This run uses the IHP SG13G2 PDK with a modified .lib file. The gates' delay, capacitance and power values were changed, so the results differ from those of the original IHP SG13G2. The other PDK files (.lef, .gds, wire RC) are unchanged.

$ cat config.mk
export PLATFORM = ihp-sg13g2
export DESIGN_NAME = down_counter
export DESIGN_NICKNAME = d
export VERILOG_FILES = /design/src/rtl/down_counter.sv
export SDC_FILE = /design/constraint.sdc
export NUM_CORES = 1
export LEC_CHECK = 0
export BUFFER_PORTS_ARGS = -buffer_cell sg13g2_buf_2
export CAP_MARGIN = 0
export CORE_AREA = 20 20 83 86
export DETAILED_ROUTE_END_ITERATION = 6
export DIE_AREA = 0 0 103 106
export LIB_FILES = /design/modified/sg13g2_stdcell_typ_1p20V_25C.lib
export PLACE_DENSITY_LB_ADDON = 0.2
export SLEW_MARGIN = 20
export SYNTH_ARGS = -nofsm -noshare
export SYNTH_HDL_FRONTEND = slang
export SYNTH_SLANG_ARGS = --single-unit
$ cat constraint.sdc
create_clock -name clock -period 0.93 [get_ports clock]
set_input_delay 0.186 -clock clock [delete_from_list [all_inputs] [get_ports clock]]
set_output_delay 0.186 -clock clock [all_outputs]
set_load 0.01 [all_outputs]
$ cat src/rtl/down_counter.sv
// Loadable, cascadable down-counter for the HDMI TX timing chain.
// Counts a loaded value down to zero, pulses TC_out, then reloads (periodic) or stops (one-shot).
module down_counter #(
    parameter int unsigned width  = 8,
    parameter int unsigned RELOAD = 250
) (
    input  logic             clock,
    input  logic             MR_n,
    input  logic             CEP,
    input  logic             PE_n,
    input  logic [width-1:0] Dn,
    input  logic             auto_reload,
    output logic [width-1:0] Qn_out,
    output logic             TC_out,
    output logic             busy
);

    localparam logic [width-1:0] RELOAD_VAL = width'(RELOAD);

    typedef enum logic [1:0] {
        IDLE = 2'd0,
        RUN  = 2'd1,
        DONE = 2'd2
    } state_e;

    state_e           state_q, state_d;
    logic [width-1:0] count_q, count_d;
    logic [width-1:0] reload_q, reload_d;
    logic             tc_q, tc_d;

    logic load;
    logic count_en;
    logic terminal;

    assign load     = !PE_n;
    assign count_en = (state_q == RUN) && CEP && !load;
    // A load always wins over a terminal count on the same edge.
    assign terminal = count_en && (count_q == '0);

    // NOTE: sequential state uses non-blocking (<=) so every flop samples pre-edge values.
    always_ff @(posedge clock or negedge MR_n) begin
        if (!MR_n) begin
            state_q <= IDLE;
        end else begin
            state_q <= state_d;
        end
    end

    // NOTE: every signal written here gets a default first, so no latch is inferred.
    always_comb begin
        state_d = state_q;
        if (load) begin
            state_d = RUN;
        end else if (terminal && !auto_reload) begin
            state_d = DONE;
        end
    end

    always_comb begin
        busy = (state_q == RUN);
    end

    always_comb begin
        count_d  = count_q;
        reload_d = reload_q;
        tc_d     = 1'b0;
        if (load) begin
            count_d  = Dn;
            reload_d = Dn;
        end else if (terminal) begin
            tc_d = 1'b1;
            if (auto_reload) begin
                count_d = reload_q;
            end
        end else if (count_en) begin
            count_d = count_q - width'(1);
        end
    end

    always_ff @(posedge clock or negedge MR_n) begin
        if (!MR_n) begin
            count_q  <= '0;
            reload_q <= RELOAD_VAL;
            tc_q     <= 1'b0;
        end else begin
            count_q  <= count_d;
            reload_q <= reload_d;
            tc_q     <= tc_d;
        end
    end

    assign Qn_out = count_q;
    assign TC_out = tc_q;

endmodule

$ cat ihp-sg13g2_excerpts/config.mk
# From ihp-sg13g2/config.mk (excerpt)
# A value set with ?= is a default, which the design's own settings replace.
export DONT_USE_CELLS += \
sg13g2_lgcp_1 \
sg13g2_sighold \
sg13g2_slgcp_1 \
sg13g2_dfrbp_2
export IO_PLACER_V ?= Metal2
export IO_PLACER_H ?= Metal3
export CORE_MARGIN ?= 17.5
export PLACE_DENSITY ?= 0.65
export MIN_ROUTING_LAYER    ?= Metal2
export MAX_ROUTING_LAYER    ?= Metal5
$ cat ihp-sg13g2_excerpts/tech.lef
# From ihp-sg13g2/lef/sg13g2_tech.lef (excerpt)
LAYER Metal2
  TYPE ROUTING ;
  DIRECTION VERTICAL ;
  PITCH 0.48 ;
  WIDTH 0.20 ;
END Metal2
LAYER Metal3
  TYPE ROUTING ;
  DIRECTION HORIZONTAL ;
  PITCH 0.42 ;
  WIDTH 0.20 ;
END Metal3
LAYER Metal4
  TYPE ROUTING ;
  DIRECTION VERTICAL ;
  PITCH 0.48 ;
  WIDTH 0.20 ;
END Metal4
LAYER Metal5
  TYPE ROUTING ;
  DIRECTION HORIZONTAL ;
  PITCH 0.42 ;
  WIDTH 0.20 ;
END Metal5
# From ihp-sg13g2/lef/sg13g2_stdcell.lef (excerpt)
SITE CoreSite
  CLASS CORE ;
  SIZE 0.48 BY 3.78 ;
END CoreSite
$ cat ihp-sg13g2_excerpts/setRC.tcl
# From ihp-sg13g2/setRC.tcl (excerpt)
# kohm/um and pF/um, for estimates until the routed wires are extracted.
set_layer_rc -layer Metal2 -resistance 2.53519E-03 -capacitance 1.69121E-04
set_layer_rc -layer Metal3 -resistance 1.54329E-03 -capacitance 1.82832E-04
set_layer_rc -layer Metal4 -resistance 6.31424E-04 -capacitance 1.66454E-04
set_layer_rc -layer Metal5 -resistance 6.84051E-04 -capacitance 8.57431E-05
set_wire_rc -signal -resistance 2.07259E-03 -capacitance 1.73072E-04
set_wire_rc -clock -resistance 2.48603E-03 -capacitance 1.44812E-04
$ cat ihp-sg13g2_excerpts/modified/cells.lib
/* modified .lib: these are not the original PDK's values */
/* An excerpt, not the whole library; the values are the modified ones that the flow read. Cells:
   for some kinds of gate, the type with the most total area after synthesis of run 1. Some cells of
   the worst setup path after layout of run 1 are included. Some of that path's arcs have their
   delay table, with only the index points near the path's slews and loads. Further tables are
   examples, with their first few index points only. Other cells, attributes and tables are omitted.
   */
/* /design/modified/sg13g2_stdcell_typ_1p20V_25C.lib (modified) */
library (sg13g2_stdcell_typ_1p20V_25C) {
  delay_model : table_lookup;
  capacitive_load_unit (1,pf);
  leakage_power_unit : "1pW";
  time_unit : "1ns";
  voltage_unit : "1V";
  nom_voltage : 1.2;
  power_lut_template (POWER_7x7ds1) {
    variable_1 : input_transition_time;
    variable_2 : total_output_net_capacitance;
  }
  lu_table_template (TIMING_DELAY_7x7ds1) {
    variable_1 : input_net_transition;
    variable_2 : total_output_net_capacitance;
  }
  power_lut_template (passive_POWER_7x1ds1) {
    variable_1 : input_transition_time;
  }
  cell (sg13g2_a21oi_1) {
    area : 9.072;
    cell_leakage_power : 88.1473;
    pin (Y) {
      direction : "output";
      function : "!((A1*A2)+B1)";
      timing () {
        related_pin : "A1";
        timing_sense : negative_unate;
        timing_type : combinational;
        cell_rise (TIMING_DELAY_7x7ds1) {
          index_1 ("0.0186, 0.0966, 0.174");
          index_2 ("0.001, 0.0234");
          values ( \
            "0.0497248, 0.189425", \
            "0.0770067, 0.223832", \
            "0.0919408, 0.252759" \
          );
        }
      }
      internal_power () {
        related_pin : "B1";
        rise_power (POWER_7x7ds1) {
          index_1 ("0.0186, 0.0966");
          index_2 ("0.001, 0.0234");
          values ( \
            "0.00280007, 0.00335874", \
            "0.00272585, 0.00304801" \
          );
        }
      }
    }
    pin (A1) {
      direction : "input";
      capacitance : 0.00313448;
      rise_capacitance : 0.00310536;
      fall_capacitance : 0.0031636;
    }
    pin (A2) {
      direction : "input";
      capacitance : 0.00317147;
      rise_capacitance : 0.00321965;
      fall_capacitance : 0.00312329;
    }
    pin (B1) {
      direction : "input";
      capacitance : 0.00299342;
      rise_capacitance : 0.00306675;
      fall_capacitance : 0.0029201;
    }
  }
  cell (sg13g2_and2_1) {
    area : 9.072;
    cell_leakage_power : 112.84;
    pin (X) {
      direction : "output";
      function : "(A*B)";
      timing () {
        related_pin : "A";
        timing_sense : positive_unate;
        timing_type : combinational;
        cell_rise (TIMING_DELAY_7x7ds1) {
          index_1 ("0.0186, 0.0966, 0.174");
          index_2 ("0.001, 0.0234, 0.039");
          values ( \
            "0.053701, 0.109416, 0.144816", \
            "0.0797746, 0.136278, 0.171616", \
            "0.0968849, 0.154058, 0.189579" \
          );
        }
      }
    }
    pin (A) {
      direction : "input";
      capacitance : 0.00320363;
      rise_capacitance : 0.00320591;
      fall_capacitance : 0.00320133;
    }
    pin (B) {
      direction : "input";
      capacitance : 0.00319551;
      rise_capacitance : 0.00326277;
      fall_capacitance : 0.00312825;
    }
  }
  cell (sg13g2_buf_1) {
    area : 7.2576;
    cell_leakage_power : 66.1902;
    pin (X) {
      direction : "output";
      function : "A";
      timing () {
        related_pin : "A";
        timing_sense : positive_unate;
        timing_type : combinational;
        cell_fall (TIMING_DELAY_7x7ds1) {
          index_1 ("0.0186, 0.0966");
          index_2 ("0.001, 0.0234");
          values ( \
            "0.0405777, 0.0830761", \
            "0.0658206, 0.109445" \
          );
        }
      }
    }
    pin (A) {
      direction : "input";
      capacitance : 0.00205968;
      rise_capacitance : 0.00208638;
      fall_capacitance : 0.00203299;
    }
  }
  cell (sg13g2_dfrbpq_1) {
    area : 48.9888;
    cell_leakage_power : 454.359;
    pin (Q) {
      direction : "output";
      function : "IQ";
      timing () {
        related_pin : "CLK";
        timing_sense : non_unate;
        timing_type : rising_edge;
        cell_fall (TIMING_DELAY_7x7ds1) {
          index_1 ("0.0186, 0.0966");
          index_2 ("0.001, 0.0234");
          values ( \
            "0.137314, 0.186115", \
            "0.170786, 0.219699" \
          );
        }
      }
    }
    pin (CLK) {
      direction : "input";
      capacitance : 0.00390525;
      rise_capacitance : 0.00418678;
      fall_capacitance : 0.00357679;
      internal_power () {
        rise_power (passive_POWER_7x1ds1) {
          index_1 ("0.0186, 0.0966, 0.174");
          values ( \
            "0.0165702, 0.0159907, 0.0160303" \
          );
        }
      }
    }
    pin (D) {
      direction : "input";
      capacitance : 0.00200166;
      rise_capacitance : 0.00198744;
      fall_capacitance : 0.00201591;
    }
    pin (RESET_B) {
      direction : "input";
      capacitance : 0.00717219;
      rise_capacitance : 0.00718619;
      fall_capacitance : 0.00716052;
    }
    ff (IQ,IQN) {
      clear : "RESET_B'";
      clocked_on : "CLK";
      next_state : "D";
    }
  }
  cell (sg13g2_inv_1) {
    area : 5.4432;
    cell_leakage_power : 40.9521;
    pin (Y) {
      direction : "output";
      function : "!(A)";
      timing () {
        related_pin : "A";
        timing_sense : negative_unate;
        timing_type : combinational;
        cell_rise (TIMING_DELAY_7x7ds1) {
          index_1 ("0.0186, 0.0966, 0.174");
          index_2 ("0.001, 0.0234");
          values ( \
            "0.0137783, 0.0568809", \
            "0.0266884, 0.0853439", \
            "0.0331377, 0.10789" \
          );
        }
      }
    }
    pin (A) {
      direction : "input";
      capacitance : 0.00375636;
      rise_capacitance : 0.00382415;
      fall_capacitance : 0.00368858;
    }
  }
  cell (sg13g2_mux2_1) {
    area : 18.144;
    cell_leakage_power : 123.169;
    pin (X) {
      direction : "output";
      function : "(!S*A0)+(S*A1)";
      timing () {
        related_pin : "A0";
        timing_sense : positive_unate;
        timing_type : combinational;
        cell_rise (TIMING_DELAY_7x7ds1) {
          index_1 ("0.0186, 0.0966");
          index_2 ("0.001, 0.0234, 0.039");
          values ( \
            "0.0660981, 0.125182, 0.16232", \
            "0.0958103, 0.155173, 0.192392" \
          );
        }
      }
    }
    pin (A0) {
      direction : "input";
      capacitance : 0.00278055;
      rise_capacitance : 0.00282301;
      fall_capacitance : 0.00273808;
    }
    pin (A1) {
      direction : "input";
      capacitance : 0.00288461;
      rise_capacitance : 0.0029269;
      fall_capacitance : 0.00284232;
    }
    pin (S) {
      direction : "input";
      capacitance : 0.00505031;
      rise_capacitance : 0.00509659;
      fall_capacitance : 0.00500403;
    }
  }
  cell (sg13g2_nand2_1) {
    area : 7.2576;
    cell_leakage_power : 65.8089;
    pin (Y) {
      direction : "output";
      function : "!(A*B)";
    }
    pin (A) {
      direction : "input";
      capacitance : 0.00331882;
      rise_capacitance : 0.00336679;
      fall_capacitance : 0.00327085;
    }
    pin (B) {
      direction : "input";
      capacitance : 0.00342484;
      rise_capacitance : 0.00356043;
      fall_capacitance : 0.00328923;
    }
  }
  cell (sg13g2_nand3b_1) {
    area : 12.7008;
    pin (Y) {
      direction : "output";
      function : "!(!A_N*B*C)";
      timing () {
        related_pin : "B";
        timing_sense : negative_unate;
        timing_type : combinational;
        cell_rise (TIMING_DELAY_7x7ds1) {
          index_1 ("0.0186, 0.0966");
          index_2 ("0.001, 0.0234");
          values ( \
            "0.0294682, 0.0941777", \
            "0.0576076, 0.137977" \
          );
        }
      }
    }
    pin (A_N) {
      direction : "input";
      capacitance : 0.00255594;
      rise_capacitance : 0.0025904;
      fall_capacitance : 0.00252148;
    }
    pin (B) {
      direction : "input";
      capacitance : 0.00341905;
      rise_capacitance : 0.00354061;
      fall_capacitance : 0.00329749;
    }
    pin (C) {
      direction : "input";
      capacitance : 0.00343832;
      rise_capacitance : 0.00357782;
      fall_capacitance : 0.00329881;
    }
  }
  cell (sg13g2_nor2b_1) {
    area : 9.072;
    cell_leakage_power : 96.3909;
    pin (Y) {
      direction : "output";
      function : "!(A+!B_N)";
      timing () {
        related_pin : "A";
        timing_sense : negative_unate;
        timing_type : combinational;
        cell_rise (TIMING_DELAY_7x7ds1) {
          index_1 ("0.0186, 0.0966, 0.174");
          index_2 ("0.001, 0.0234");
          values ( \
            "0.0335559, 0.159684", \
            "0.0553414, 0.193192", \
            "0.0670855, 0.224962" \
          );
        }
      }
    }
    pin (A) {
      direction : "input";
      capacitance : 0.00344971;
      rise_capacitance : 0.00353691;
      fall_capacitance : 0.0033625;
    }
    pin (B_N) {
      direction : "input";
      capacitance : 0.0026738;
      rise_capacitance : 0.00270943;
      fall_capacitance : 0.00263817;
    }
  }
  cell (sg13g2_o21ai_1) {
    area : 9.072;
    cell_leakage_power : 55.7216;
    pin (Y) {
      direction : "output";
      function : "!((A1+A2)*B1)";
      timing () {
        related_pin : "A1";
        timing_sense : negative_unate;
        timing_type : combinational;
        cell_rise (TIMING_DELAY_7x7ds1) {
          index_1 ("0.0186, 0.0966, 0.174");
          index_2 ("0.001, 0.0234, 0.039");
          values ( \
            "0.0621626, 0.207973, 0.307815", \
            "0.0886739, 0.23811, 0.338215", \
            "0.105912, 0.263901, 0.364373" \
          );
        }
      }
      internal_power () {
        related_pin : "B1";
        rise_power (POWER_7x7ds1) {
          index_1 ("0.0186, 0.0966");
          index_2 ("0.001, 0.0234, 0.039");
          values ( \
            "0.00217494, 0.00283448, 0.00282469", \
            "0.00197797, 0.00253137, 0.00258141" \
          );
        }
      }
    }
    pin (A1) {
      direction : "input";
      capacitance : 0.00323669;
      rise_capacitance : 0.00332561;
      fall_capacitance : 0.00314776;
    }
    pin (A2) {
      direction : "input";
      capacitance : 0.00320698;
      rise_capacitance : 0.00338644;
      fall_capacitance : 0.00302751;
    }
    pin (B1) {
      direction : "input";
      capacitance : 0.00308124;
      rise_capacitance : 0.00316764;
      fall_capacitance : 0.00299485;
    }
  }
  cell (sg13g2_or4_1) {
    area : 14.5152;
    cell_leakage_power : 99.2872;
    pin (X) {
      direction : "output";
      function : "(A+B+C+D)";
      timing () {
        related_pin : "A";
        timing_sense : positive_unate;
        timing_type : combinational;
        cell_fall (TIMING_DELAY_7x7ds1) {
          index_1 ("0.0186, 0.0966, 0.174");
          index_2 ("0.001, 0.0234, 0.039");
          values ( \
            "0.145334, 0.213168, 0.245197", \
            "0.165758, 0.233576, 0.266166", \
            "0.180491, 0.248797, 0.281113" \
          );
        }
      }
      timing () {
        related_pin : "B";
        timing_sense : positive_unate;
        timing_type : combinational;
        cell_fall (TIMING_DELAY_7x7ds1) {
          index_1 ("0.0186, 0.0966, 0.174");
          index_2 ("0.001, 0.0234, 0.039");
          values ( \
            "0.141433, 0.209241, 0.241406", \
            "0.162124, 0.230054, 0.26236", \
            "0.177572, 0.245978, 0.278468" \
          );
        }
      }
    }
    pin (A) {
      direction : "input";
      capacitance : 0.00282076;
      rise_capacitance : 0.00283511;
      fall_capacitance : 0.0028064;
    }
    pin (B) {
      direction : "input";
      capacitance : 0.00272189;
      rise_capacitance : 0.00276015;
      fall_capacitance : 0.00268365;
    }
    pin (C) {
      direction : "input";
      capacitance : 0.00268619;
      rise_capacitance : 0.00274175;
      fall_capacitance : 0.00263063;
    }
    pin (D) {
      direction : "input";
      capacitance : 0.0025967;
      rise_capacitance : 0.00271036;
      fall_capacitance : 0.00248303;
    }
  }
}
Results with the modified .lib:
# Cells and area after synthesis of run 1, for the excerpt's cell types
synth_cells_by_type:
  columns: ["cell_type", "count", "total_area_um2"]
  rows:
  - ["dfrbpq_1", 19, 930.8]
  - ["o21ai_1", 12, 108.9]
  - ["a21oi_1", 8, 72.6]
  - ["or4_1", 5, 72.6]
  - ["nor2b_1", 7, 63.5]
  - ["nand2_1", 8, 58.1]
  - ["nand3b_1", 4, 50.8]
  - ["inv_1", 9, 49.0]
  - ["and2_1", 5, 45.4]
  - ["buf_1", 5, 36.3]
  - ["mux2_1", 1, 18.1]
  - ["other types (13)", 36, 379.2]
  - ["total", 119, 1885.1]

# Slew, load and delay along the final worst setup path of run 1
# Extracted parasitics: loads include the wires, and delays are computed at the effective capacitance, not at the whole load.
layout_path_start:
  path_kind: "reg2reg"
  launch_clock_arrival_ns: 0.1475
layout_arcs:
  columns: ["cell_type", "pins", "edges", "input_wire_delay_ns", "input_slew_ns", "fanout", "load_cap_pF", "cell_delay_ns"]
  rows:
  - ["dfrbpq_1", "CLK->Q", "rise->fall", 0.0000, 0.0565, 2, 0.0085, 0.1698]
  - ["or4_1", "A->X", "fall->fall", 0.0001, 0.0310, 4, 0.0147, 0.1900]
  - ["or3_1", "B->X", "fall->fall", 0.0002, 0.0622, 2, 0.0129, 0.1433]
  - ["buf_1", "A->X", "fall->fall", 0.0001, 0.0494, 2, 0.0076, 0.0631]
  - ["or4_1", "B->X", "fall->fall", 0.0000, 0.0256, 1, 0.0044, 0.1535]
  - ["nand3b_1", "B->Y", "fall->rise", 0.0000, 0.0354, 1, 0.0027, 0.0408]
layout_path_end:
  arrival_ns: 0.9085
  required_time_ns: 0.9707
  setup_slack_ns: 0.0622

Results with the modified .lib:
==> results of run 1 <==
## cell families after synthesis
group	synth area share, %
mux	0.962
flops	49.4
compound gates	13.7
simple gates	29.5
buf+inv	6.54
## placed cells by master, fill, tap and decap left out, types with 2 or more instances in the layout
cell and n:
o21ai_1 12, or3_1 4, buf_4 2, nand3b_1 4
buf_1 19, or2_1 4, nand3_1 2, buf_2 30
and2_1 5, or4_1 5, nor3_1 6, a21o_1 4
a21oi_1 8, nand2_1 8, inv_1 10, nor4_2 2
dfrbpq_1 19, nor2b_1 7, nor2_1 6, nand2b_1 2
## stage by stage
stage               cells  hold slack, ns  utilization (%)  instance area [um^2]
floorplan             119           0.243                -                  1890
global placement      156           0.255             57.9                  2190
CTS                   162           0.151             59.3                  2240
global route          163           0.161             60.0                  2270
finish                163           0.164             60.0                  2270
detailed placement    156           0.259             57.9                  2190
## power breakdown
group | internal [mW] | switching (mW) | total, mW
logic | 0.166 | 0.160 | 0.326
registers | 1.74 | 0.0218 | 1.77
clock network | 0.125 | 0.208 | 0.333
## sequential cells by signal (all words and copies together), names as in the netlist
signal and flops:
Qn_out 8, TC_out 1, reload_q 8, state_q 2
## layer usage
metal	vias up	share of wire, %
Metal2	366	56
Metal3	13	42
Metal5	-	0
Metal4	0	1.6
Metal1	510	-
## cells in the mapped netlist
cell type | instances | area (um^2)
dfrbpq_1 | 19 | 931
o21ai_1 | 12 | 109
inv_1 | 9 | 49.0
a21oi_1 | 8 | 72.6
nand2_1 | 8 | 58.1
nor2b_1 | 7 | 63.5
nor2_1 | 6 | 43.5
nor3_1 | 6 | 54.4
and2_1 | 5 | 45.4
buf_1 | 5 | 36.3
or4_1 | 5 | 72.6
a21o_1 | 4 | 50.8
nand3b_1 | 4 | 50.8
or2_1 | 4 | 36.3
or3_1 | 4 | 50.8
buf_4 | 2 | 29.0
nand2b_1 | 2 | 18.1
nand3_1 | 2 | 18.1
nor4_1 | 2 | 21.8
a221oi_1 | 1 | 14.5
a22oi_1 | 1 | 10.8
buf_2 | 1 | 9.07
mux2_1 | 1 | 18.1
nor4_2 | 1 | 21.8
## worst max-delay path: stages (launching register included)
cell,delay [ns]
dfrbpq_1,0.17
or4_1,0.19
or3_1,0.14
buf_1,0.06
or4_1,0.15
nand3b_1,0.04
## cell type report
cell class                 instances  share of cell area (%)
sequential                        19                    41.1
multi-input combinational         83                    37.1
timing repair buffer              46                    17.4
inverter                           9                    2.16
clock buffer                       5                    2.00
clock inverter                     1                   0.240
## worst min-delay path by stage
stage | startpoint | endpoint | slack (ns) | cells after the start
after global placement | reload_q[1] | reload_q[1] | 0.25 | 2
after global routing | Dn[5] | reload_q[5] | 0.16 | 2
after floorplan | reload_q[1] | reload_q[1] | 0.24 | 2
after CTS | Dn[5] | reload_q[5] | 0.15 | 2
final | Dn[5] | reload_q[5] | 0.16 | 2
after detailed placement | reload_q[3] | reload_q[3] | 0.26 | 2
## timing repair
item                                    CTS  global route
setup buffers                             0             1
gates resized for setup                   0             3
endpoints found under the setup margin    0             8
==> summary.txt, run 1 <==
Worst hold path
  • Worst Hold Class: in -> reg

Global routing
  • GRT Residual Overflow: 0
  • Initial antenna violation count: 0
  • Vias in the first global route: 943
  • GRT Metal3 Usage: 7.44%
  • Metal4 GRT Util: 0%
  • Largest net degree at the start of global routing: 9
  • GRT busiest layer: Metal2
  • Global-route wire length before repair: a little under 6000 um
  • Gr usage total: under 10%
  • Metal2 Resource Use GR: a little over an eighth

Die
  • Starting density of the core: between 40% and 50%
  • I/O Pins: 23
  • Core area: approximately 3800 um^2
  • Die height: around 110 um
  • Die Wd: a little over 100 um
  • Die area: between 10000 and 15000 um^2
  • Cell row count: 16
  • Well-tap cell count: 0

Detailed routing
  • 1st-iter DRT viols: 50
  • DR WL Metal3: 1470 um
  • Routed wire per std cell: approximately 21 um
  • Metal4 WL post-DR: about 56 um
  • Via count: approximately 900
  • Remaining DRCs: 0
  • DRT Pass-1 Iters: 4
  • Metal2 Wirelength: approximately 2000 um
  • WL final: 3490 um
  • Antenna-violating nets left: 0
  • Via density per instance: 5.45

Timing
  • Unrepaired setup endpoints after global routing: no
  • Setup TNS: 0 ns
  • Clock Skew: between 0.007 and 0.008 ns
  • Final hold violations: 0
  • Final slew viol count: 0
  • Worst-Margin Slew: 0.217 ns
  • Fin crit share: 93.3%
  • Fmax: about 1200 MHz
  • Final WS setup: between 0.06 and 0.07 ns
  • Slew HR: 91.3%
  • Fin crit period: about 0.87 ns
  • Max-fanout violation count: 0
  • Setup-failing EPs final: 0

Clocking
  • H-Tree Depth: 2
  • Hold buffers post-CTS: 0
  • CTS sink cnt: 19
  • CTS buffer count: 5
  • Clock-pin slew on the worst setup and hold paths: 0.06 ns
  • Clock root buffer: buf_2
  • CTS tree: built
  • Clock Latency Late Sink: about 0.15 ns
  • Longest Clk Path Bufs: 2

Placement
  • HPWL Detailed: ~2700 um
  • Routability Congestion: around 0.49
  • DP Worst Slack: 0.0161 ns
  • # port buffers: 22

Setup path
  • Critical path fanouts, max: 4
  • FF-to-FF End: Qn_out[4]
  • Crit path from: Qn_out[0]
  • CP Data Arrival Time: between 0.9 and 1 ns
  • Critical path class: reg -> reg
  • CP endpoint: Qn_out[4]
  • Reg-to-reg slack, setup: between 0.06 and 0.07 ns
  • CP endpoint kind: flop
  • Critical Path RT: around 0.97 ns
  • Worst Setup Start Kind: flop
  • R2R depth: 5
  • Worst reg2reg startpoint: Qn_out[0]

Yosys
  • Syn nets: between 100 and 150
  • #FFs+latches synth: 19
  • Synth warn: 1
  • Mean area per synthesized cell: 15.8 um^2
  • Netlist Area Pre-Place: 1890 um^2
  • Post-synthesis sequential area ratio: about half
  • Yosys cell types: 24
  • Synth Instances: 119

Power and ir drop
  • Power Total: approximately 2.4 mW
  • Worst VDD drop: 13.2 mV
  • Power Dens Cells: 1070 nW/um^2
  • Leak pwr: between 70 and 80 nW

Outcome
  • Status: finished clean

Cells and area
  • # diodes: 0
  • Layout Nets: between 150 and 200
  • Area occupied by multi-input gates: about 840 um^2
  • Area growth syn-to-layout: 20.2%
  • Fraction of layout instances using a drive strength above 1: 20.9%
  • Fillers: ~220
  • FF+latch area: around 930 um^2

Run
  • Max-cap check violation count: 0
Note: power is estimated with default switching activity, not from simulation.
==> run 2, diff against run 1 <==
--- a/config.mk
+++ b/config.mk
@@ -7,11 +7,12 @@
 export LEC_CHECK = 0
 export BUFFER_PORTS_ARGS = -buffer_cell sg13g2_buf_2
 export CAP_MARGIN = 0
-export CORE_AREA = 20 20 83 86
+export CORE_AREA = 18 18 81 84
 export DETAILED_ROUTE_END_ITERATION = 6
-export DIE_AREA = 0 0 103 106
+export DIE_AREA = 0 0 99 102
 export LIB_FILES = /design/modified/sg13g2_stdcell_typ_1p20V_25C.lib
 export PLACE_DENSITY_LB_ADDON = 0.2
+export REMOVE_ABC_BUFFERS = 1
 export SLEW_MARGIN = 20
 export SYNTH_ARGS = -nofsm -noshare
 export SYNTH_HDL_FRONTEND = slang
Results with the modified .lib:
==> summary.txt, run 2 (synthesis gave the netlist of run 1 again) <==
Global routing
  • Vias in the first global route: 1003 (was 943)
  • Largest net degree at the start of global routing: 9 (unchanged)
  • Gr usage total: 5.30% (was 4.91%)
  • Initial antenna violation count: 0 (unchanged)
  • Global-route wire length before repair: 5850 um (was 5810 um)
  • GRT Residual Overflow: 0 (unchanged)

Clocking
  • CTS buffer count: 5 (unchanged)
  • Clock Latency Late Sink: 0.15 ns (about the same)
  • Clock-pin slew on the worst setup and hold paths: 0.05 ns (was 0.06 ns)
  • Longest Clk Path Bufs: 2 (unchanged)
  • Clock root buffer: buf_2 (unchanged)
  • H-Tree Depth: 2 (unchanged)
  • CTS sink cnt: 19 (unchanged)
  • CTS tree: built (unchanged)
  • Hold buffers post-CTS: 0 (unchanged)

Cells and area
  • Area growth syn-to-layout: 19.4% (was 20.2%)
  • Most common cell after layout, fill and taps aside: buf_2 (unchanged)
  • Layout Nets: 174 (was 177)
  • Fraction of layout instances using a drive strength above 1: 23.8% (was 20.9%)
  • Commonest non-fill, non-tap cells in the layout: 32 x buf_2, 17 x dfrbpq_1, 15 x buf_1 (was 30 x buf_2, 19 x dfrbpq_1, 19 x buf_1)
  • # diodes: 0 (unchanged)
  • Fin util: 56.2% (was 60.0%)

Placement
  • HPWL Detailed: 2830 um (was 2730 um)
  • # port buffers: 22 (unchanged)
  • Routability Congestion: 0.470 (was 0.491)

Timing
  • Worst-Margin Slew: 0.152 ns (was 0.217 ns)
  • Final hold violations: 0 (unchanged)
  • Fin crit period: 0.907 ns (was 0.868 ns)
  • Fmax: 1100 MHz (was 1150 MHz)
  • Slew HR: 93.9% (was 91.3%)
  • Unrepaired setup endpoints after global routing: yes (was no)
  • Clock Skew: 0.00749 ns (was 0.00751 ns)
  • Max-fanout violation count: 0 (unchanged)
  • Fin crit share: 97.6% (was 93.3%)
  • Setup-failing EPs final: 0 (unchanged)
  • Setup TNS: 0 ns (unchanged)
  • Final slew viol count: 0 (unchanged)

Detailed routing
  • Via count: 935 (was 889)
  • Antenna-violating nets left: 0 (unchanged)
  • DR WL Metal3: 1490 um (was 1470 um)
  • Metal4 WL post-DR: 53 um (was 56 um)
  • DRT Pass-1 Iters: 4 (unchanged)
  • Routed wire per std cell: 22.7 um (was 21.4 um)
  • 1st-iter DRT viols: 55 (was 50)
  • WL final: 3640 um (was 3490 um)
  • Metal2 Wirelength: 2090 um (was 1960 um)
  • Via density per instance: 5.84 (was 5.45)
  • Remaining DRCs: 0 (unchanged)

Die
  • Core area: 4010 um^2 (was 3770 um^2)
  • Well-tap cell count: 0 (unchanged)
  • Die area: 10100 um^2 (was 10900 um^2)
  • Cell row count: 17 (was 16)
  • Die Wd: 99 um (was 103 um)
  • I/O Pins: 23 (unchanged)
  • Starting density of the core: 47.0% (was 50.0%)
  • Die height: 102 um (was 106 um)

Setup path
  • Critical path fanouts, max: 3 (was 4)
  • Critical path class: reg -> reg (unchanged)
  • Critical Path RT: 0.97 ns (about the same)
  • CP endpoint kind: flop (unchanged)
  • CP Data Arrival Time: 0.95 ns (was 0.91 ns)
  • Worst Setup Start Kind: flop (unchanged)
  • R2R depth: 5 (unchanged)

Power and ir drop
  • Power Dens Cells: 1080 nW/um^2 (was 1070 nW/um^2)
  • Leak pwr: 87.5 nW (was 76.1 nW)
  • Worst VDD drop: 4.88 mV (was 13.2 mV)

Worst hold path
  • Worst Hold Path Cells: 2 (unchanged)
  • Worst Hold Class: in -> reg (unchanged)

Outcome
  • Status: finished clean (unchanged)

Run
  • Max-cap check violation count: 0 (unchanged)
run 2: cell count changes in the layout (fill, tap and decap cells not counted), sizes merged:
cell  previous run  this run
buf             51        48
run 2: final timing paths:
kind	end	from	slack, ns
worst max register to register	Qn_out[6]	state_q[1]	0.02
worst max-delay path	Qn_out[6]	state_q[1]	0.02
worst min-delay path	reload_q[5]	Dn[5]	0.17
max in group asynchronous	reload_q[4]	MR_n	0.52
worst min register to register	reload_q[4]	reload_q[4]	0.27
min in group asynchronous	Qn_out[1]	MR_n	0.23
run 2: final cells by class:
type,instances,area (um^2)
Multi-Input combinational cell,83,849
Clock inverter,1,5.44
Sequential cell,19,934
Clock buffer,5,45.4
Timing Repair Buffer,43,368
Inverter,9,49.0
Fill cell,238,1760
run 2: layer usage:
layer | global-route usage (%) | vias up | part of all wire (%)
Metal1 | - | 506 | -
Metal2 | 13.7 | 421 | 58
Metal3 | 8.03 | 8 | 41
Metal4 | 0 | 0 | 1.5
Metal5 | 0 | - | 0
run 2: through the flow:
| step | cells | hold WS, ns | worst slack (ns) | area (um^2) | power (mW) |
|---|---|---|---|---|---|
| after global routing | 160 | 0.164 | -0.0366 | 2250 | 2.52 |
| after floorplan | 111 | 0.243 | -0.142 | 1810 | 1.96 |
| after CTS | 160 | 0.164 | 0.0239 | 2220 | 2.44 |
| after detailed placement | 153 | 0.261 | -0.0554 | 2160 | 2.12 |
| final | 160 | 0.166 | 0.0227 | 2250 | 2.44 |
| after global placement | 153 | 0.256 | 0.0350 | 2160 | 2.11 |
run 2: worst max-delay path, cell delays in order (launching register included):
cell and delay (ns):
dfrbpq_1 0.17, nand3b_1 0.13, buf_1 0.09, or3_1 0.14, nor4_2 0.14, a21o_1 0.14
run 2: repair_timing:
| action | in CTS | in global routing |
|---|---|---|
| setup buffers | 1 | 0 |
| resized for setup | 0 | 7 |
| endpoints found under the setup margin | 1 | 4 |
| hold endpoints to repair | 0 | 0 |
| pin swaps | 0 | 6 |
run 2: where the power goes:
part | total (mW) | switching, mW | internal [mW]
Clock | 0.332 | 0.206 | 0.125
Combinational | 0.337 | 0.168 | 0.168
Sequential | 1.77 | 0.0214 | 1.75
Total | 2.44 | 0.396 | 2.04
==> run 3, diff against run 2 <==
--- a/config.mk
+++ b/config.mk
@@ -5,6 +5,7 @@
 export SDC_FILE = /design/constraint.sdc
 export NUM_CORES = 1
 export LEC_CHECK = 0
+export ABC_AREA = 1
 export BUFFER_PORTS_ARGS = -buffer_cell sg13g2_buf_2
 export CAP_MARGIN = 0
 export CORE_AREA = 18 18 81 84
Results with the modified .lib:
==> summary.txt, run 3 <==
Setup path
  • Critical path class: reg -> reg (unchanged)
  • Worst Setup Start Kind: flop (unchanged)
  • Worst reg2reg startpoint: Qn_out[1] (was state_q[1])
  • CP Data Arrival Time: 1.20 ns (was 0.95 ns)
  • Critical path fanouts, max: 5 (was 3)
  • Critical Path RT: 0.98 ns (was 0.97 ns)
  • Reg-to-reg slack, setup: -0.22 ns (was 0.02 ns)
  • CP endpoint kind: flop (unchanged)
  • R2R depth: 10 (was 5)
  • FF-to-FF End: Qn_out[4] (was Qn_out[6])

Clocking
  • CTS buffer count: 5 (unchanged)
  • Longest Clk Path Bufs: 2 (unchanged)
  • CTS sink cnt: 19 (unchanged)
  • H-Tree Depth: 2 (unchanged)
  • Clock Latency Late Sink: 0.15 ns (about the same)
  • Clock-pin slew on the worst setup and hold paths: 0.06 ns (was 0.05 ns)
  • CTS tree: built (unchanged)
  • Clock root buffer: buf_2 (unchanged)

Cells and area
  • # diodes: 0 (unchanged)
  • Commonest non-fill, non-tap cells in the layout: 33 x buf_2, 23 x inv_1, 23 x buf_1 (was 32 x buf_2, 17 x dfrbpq_1, 15 x buf_1)
  • Layout Nets: 205 (was 174)
  • Fraction of layout instances using a drive strength above 1: 29.3% (was 23.8%)
  • Final Instance Area: 2500 um^2 (was 2250 um^2)
  • Fin util: 62.3% (was 56.2%)
  • Most common cell after layout, fill and taps aside: buf_2 (unchanged)
  • Area growth syn-to-layout: 34.5% (was 19.4%)
  • Fillers: 224 (was 238)

Yosys
  • Synth Instances: 130 (was 119)
  • Mean area per synthesized cell: 14.3 um^2 (was 15.8 um^2)
  • Top area cells in the synthesized netlist: dfrbpq_1 50%, nor2b_1 6.8%, o21ai_1 6.8% (was dfrbpq_1 49%, o21ai_1 5.8%, a21oi_1 3.8%)
  • Synth warn: 1 (unchanged)
  • Synth top area share: 50.1% (was 49.4%)
  • Netlist Area Pre-Place: 1860 um^2 (was 1890 um^2)
  • Most frequent cell after synthesis: inv_1 (was dfrbpq_1)
  • Post-synthesis sequential area ratio: 50.1% (was 49.4%)
  • Post-synth top cells: 22 x inv_1, 19 x dfrbpq_1, 16 x nand2_1 (was 19 x dfrbpq_1, 12 x o21ai_1, 9 x inv_1)
  • #FFs+latches synth: 19 (unchanged)
  • Top FF cell, synth: dfrbpq_1 (unchanged)
  • Yosys cell types: 21 (was 24)
  • Post-synth top area cell: dfrbpq_1 (unchanged)

Timing
  • Worst-Margin Slew: 0.118 ns (was 0.152 ns)
  • Clock Skew: 0.00893 ns (was 0.00749 ns)
  • Final WS setup: -0.222 ns (was 0.0227 ns)
  • Final hold violations: 0 (unchanged)
  • Setup-failing EPs final: 10 (was 0)
  • Fin crit share: 124% (was 97.6%)
  • Max-fanout violation count: 0 (unchanged)
  • Fmax: 868 MHz (was 1100 MHz)
  • Unrepaired setup endpoints after global routing: yes (unchanged)
  • Final slew viol count: 0 (unchanged)
  • Slew HR: 95.3% (was 93.9%)
  • Fin crit period: 1.15 ns (was 0.907 ns)
  • Setup TNS: -1.83 ns (was 0 ns)

Die
  • Core area: 4010 um^2 (unchanged)
  • Die Wd: 99 um (unchanged)
  • Die area: 10100 um^2 (unchanged)
  • Cell row count: 17 (unchanged)
  • Starting density of the core: 46.3% (was 47.0%)
  • Well-tap cell count: 0 (unchanged)
  • I/O Pins: 23 (unchanged)
  • Die height: 102 um (unchanged)

Global routing
  • Global-route wire length before repair: 6540 um (was 5850 um)
  • Initial antenna violation count: 0 (unchanged)
  • Gr usage total: 5.97% (was 5.30%)
  • Vias in the first global route: 1119 (was 1003)
  • Largest net degree at the start of global routing: 9 (unchanged)
  • GRT Residual Overflow: 0 (unchanged)

Detailed routing
  • Via count: 1052 (was 935)
  • WL final: 4080 um (was 3640 um)
  • Antenna-violating nets left: 0 (unchanged)
  • DRT Pass-1 Iters: 4 (unchanged)
  • Remaining DRCs: 0 (unchanged)
  • Via density per instance: 5.51 (was 5.84)
  • Routed wire per std cell: 21.3 um (was 22.7 um)
  • 1st-iter DRT viols: 63 (was 55)

Placement
  • # port buffers: 22 (unchanged)
  • DP Worst Slack: -0.101 ns (was -0.0554 ns)
  • Area after DPL: 2300 um^2 (was 2160 um^2)
  • HPWL Detailed: 2940 um (was 2830 um)
  • Routability Congestion: 0.480 (was 0.470)

Worst hold path
  • Worst Hold Class: in -> async (was in -> reg)

Power and ir drop
  • Power Dens Cells: 1040 nW/um^2 (was 1080 nW/um^2)
  • Worst VDD drop: 8.42 mV (was 4.88 mV)
  • Leak pwr: 78.7 nW (was 87.5 nW)

Run
  • Max-cap check violation count: 0 (unchanged)

Outcome
  • Failing checks: negative setup slack
  • Status: finished with violations (was finished clean)
run 3: cell families (layout without fill, tap and decap cells):
logic type             after synthesis  after routing  synth area share [%]
buffers and inverters               27             88                  8.89
flip-flops                          19             19                  50.1
AO/OA/AOI/OAI                       24             24                  11.9
XOR/XNOR                             3              3                  2.34
AND/OR/NAND/NOR                     57             57                  26.8
run 3: timing repair:
item,CTS,global route
hold buffers,0,0
pin swaps,3,7
setup buffers,6,5
resized for setup,5,13
endpoints found under the setup margin,10,11
run 3: how the worst max path moves through the flow:
| stage | startpoint | to | slack (ns) | cells after the start |
|---|---|---|---|---|
| 2_1_floorplan | Qn_out[0] | Qn_out[0] | -0.53 | 7 |
| 3_3_place_gp | Qn_out[0] | Qn_out[3] | -0.05 | 10 |
| 3_5_place_dp | Qn_out[0] | Qn_out[3] | -0.10 | 9 |
| 4_1_cts | Qn_out[0] | Qn_out[2] | -0.12 | 9 |
| 5_1_grt | Qn_out[1] | Qn_out[4] | -0.35 | 10 |
| 6_report | Qn_out[1] | Qn_out[4] | -0.22 | 10 |
run 3: report_power, final:
| part | internal (mW) | switching [mW] |
|---|---|---|
| Sequential | 1.76 | 0.0337 |
| Combinational | 0.261 | 0.193 |
| Clock | 0.126 | 0.221 |
| Total | 2.15 | 0.448 |
run 3: area by class of cell:
type                            instances  area, um^2  share of cell area [%]
Sequential cell                        19         934                    37.4
Timing Repair Buffer                   60         597                    23.9
Clock inverter                          1        5.44                   0.218
Inverter                               22         120                    4.79
Clock buffer                            5        45.4                    1.82
Multi-Input combinational cell         84         797                    31.9
run 3: per-stage QoR:
stage               hold slack [ns]  cells  total power, mW
floorplan                     0.237    125             2.05
global placement              0.249    176             2.22
detailed placement            0.256    176             2.23
CTS                           0.192    187             2.57
global route                  0.191    191             2.68
finish                        0.198    191             2.60
run 3: worst max-delay path, cell delays in order (launching register included):
cell and delay, ns:
dfrbpq_2 0.17, nor2_2 0.06, nand4_1 0.09, buf_4 0.08, nor3_2 0.12, nand3_1 0.14
buf_4 0.09, buf_1 0.05, o21ai_1 0.09, nor2b_2 0.13, nor2b_1 0.04
run 3: per-layer routing:
layer	vias to the layer above	GRT usage (%)	wire length [um]
Metal5	-	0	0
Metal1	546	-	-
Metal4	0	0.141	68
Metal3	29	8.92	1620
Metal2	477	15.5	2390
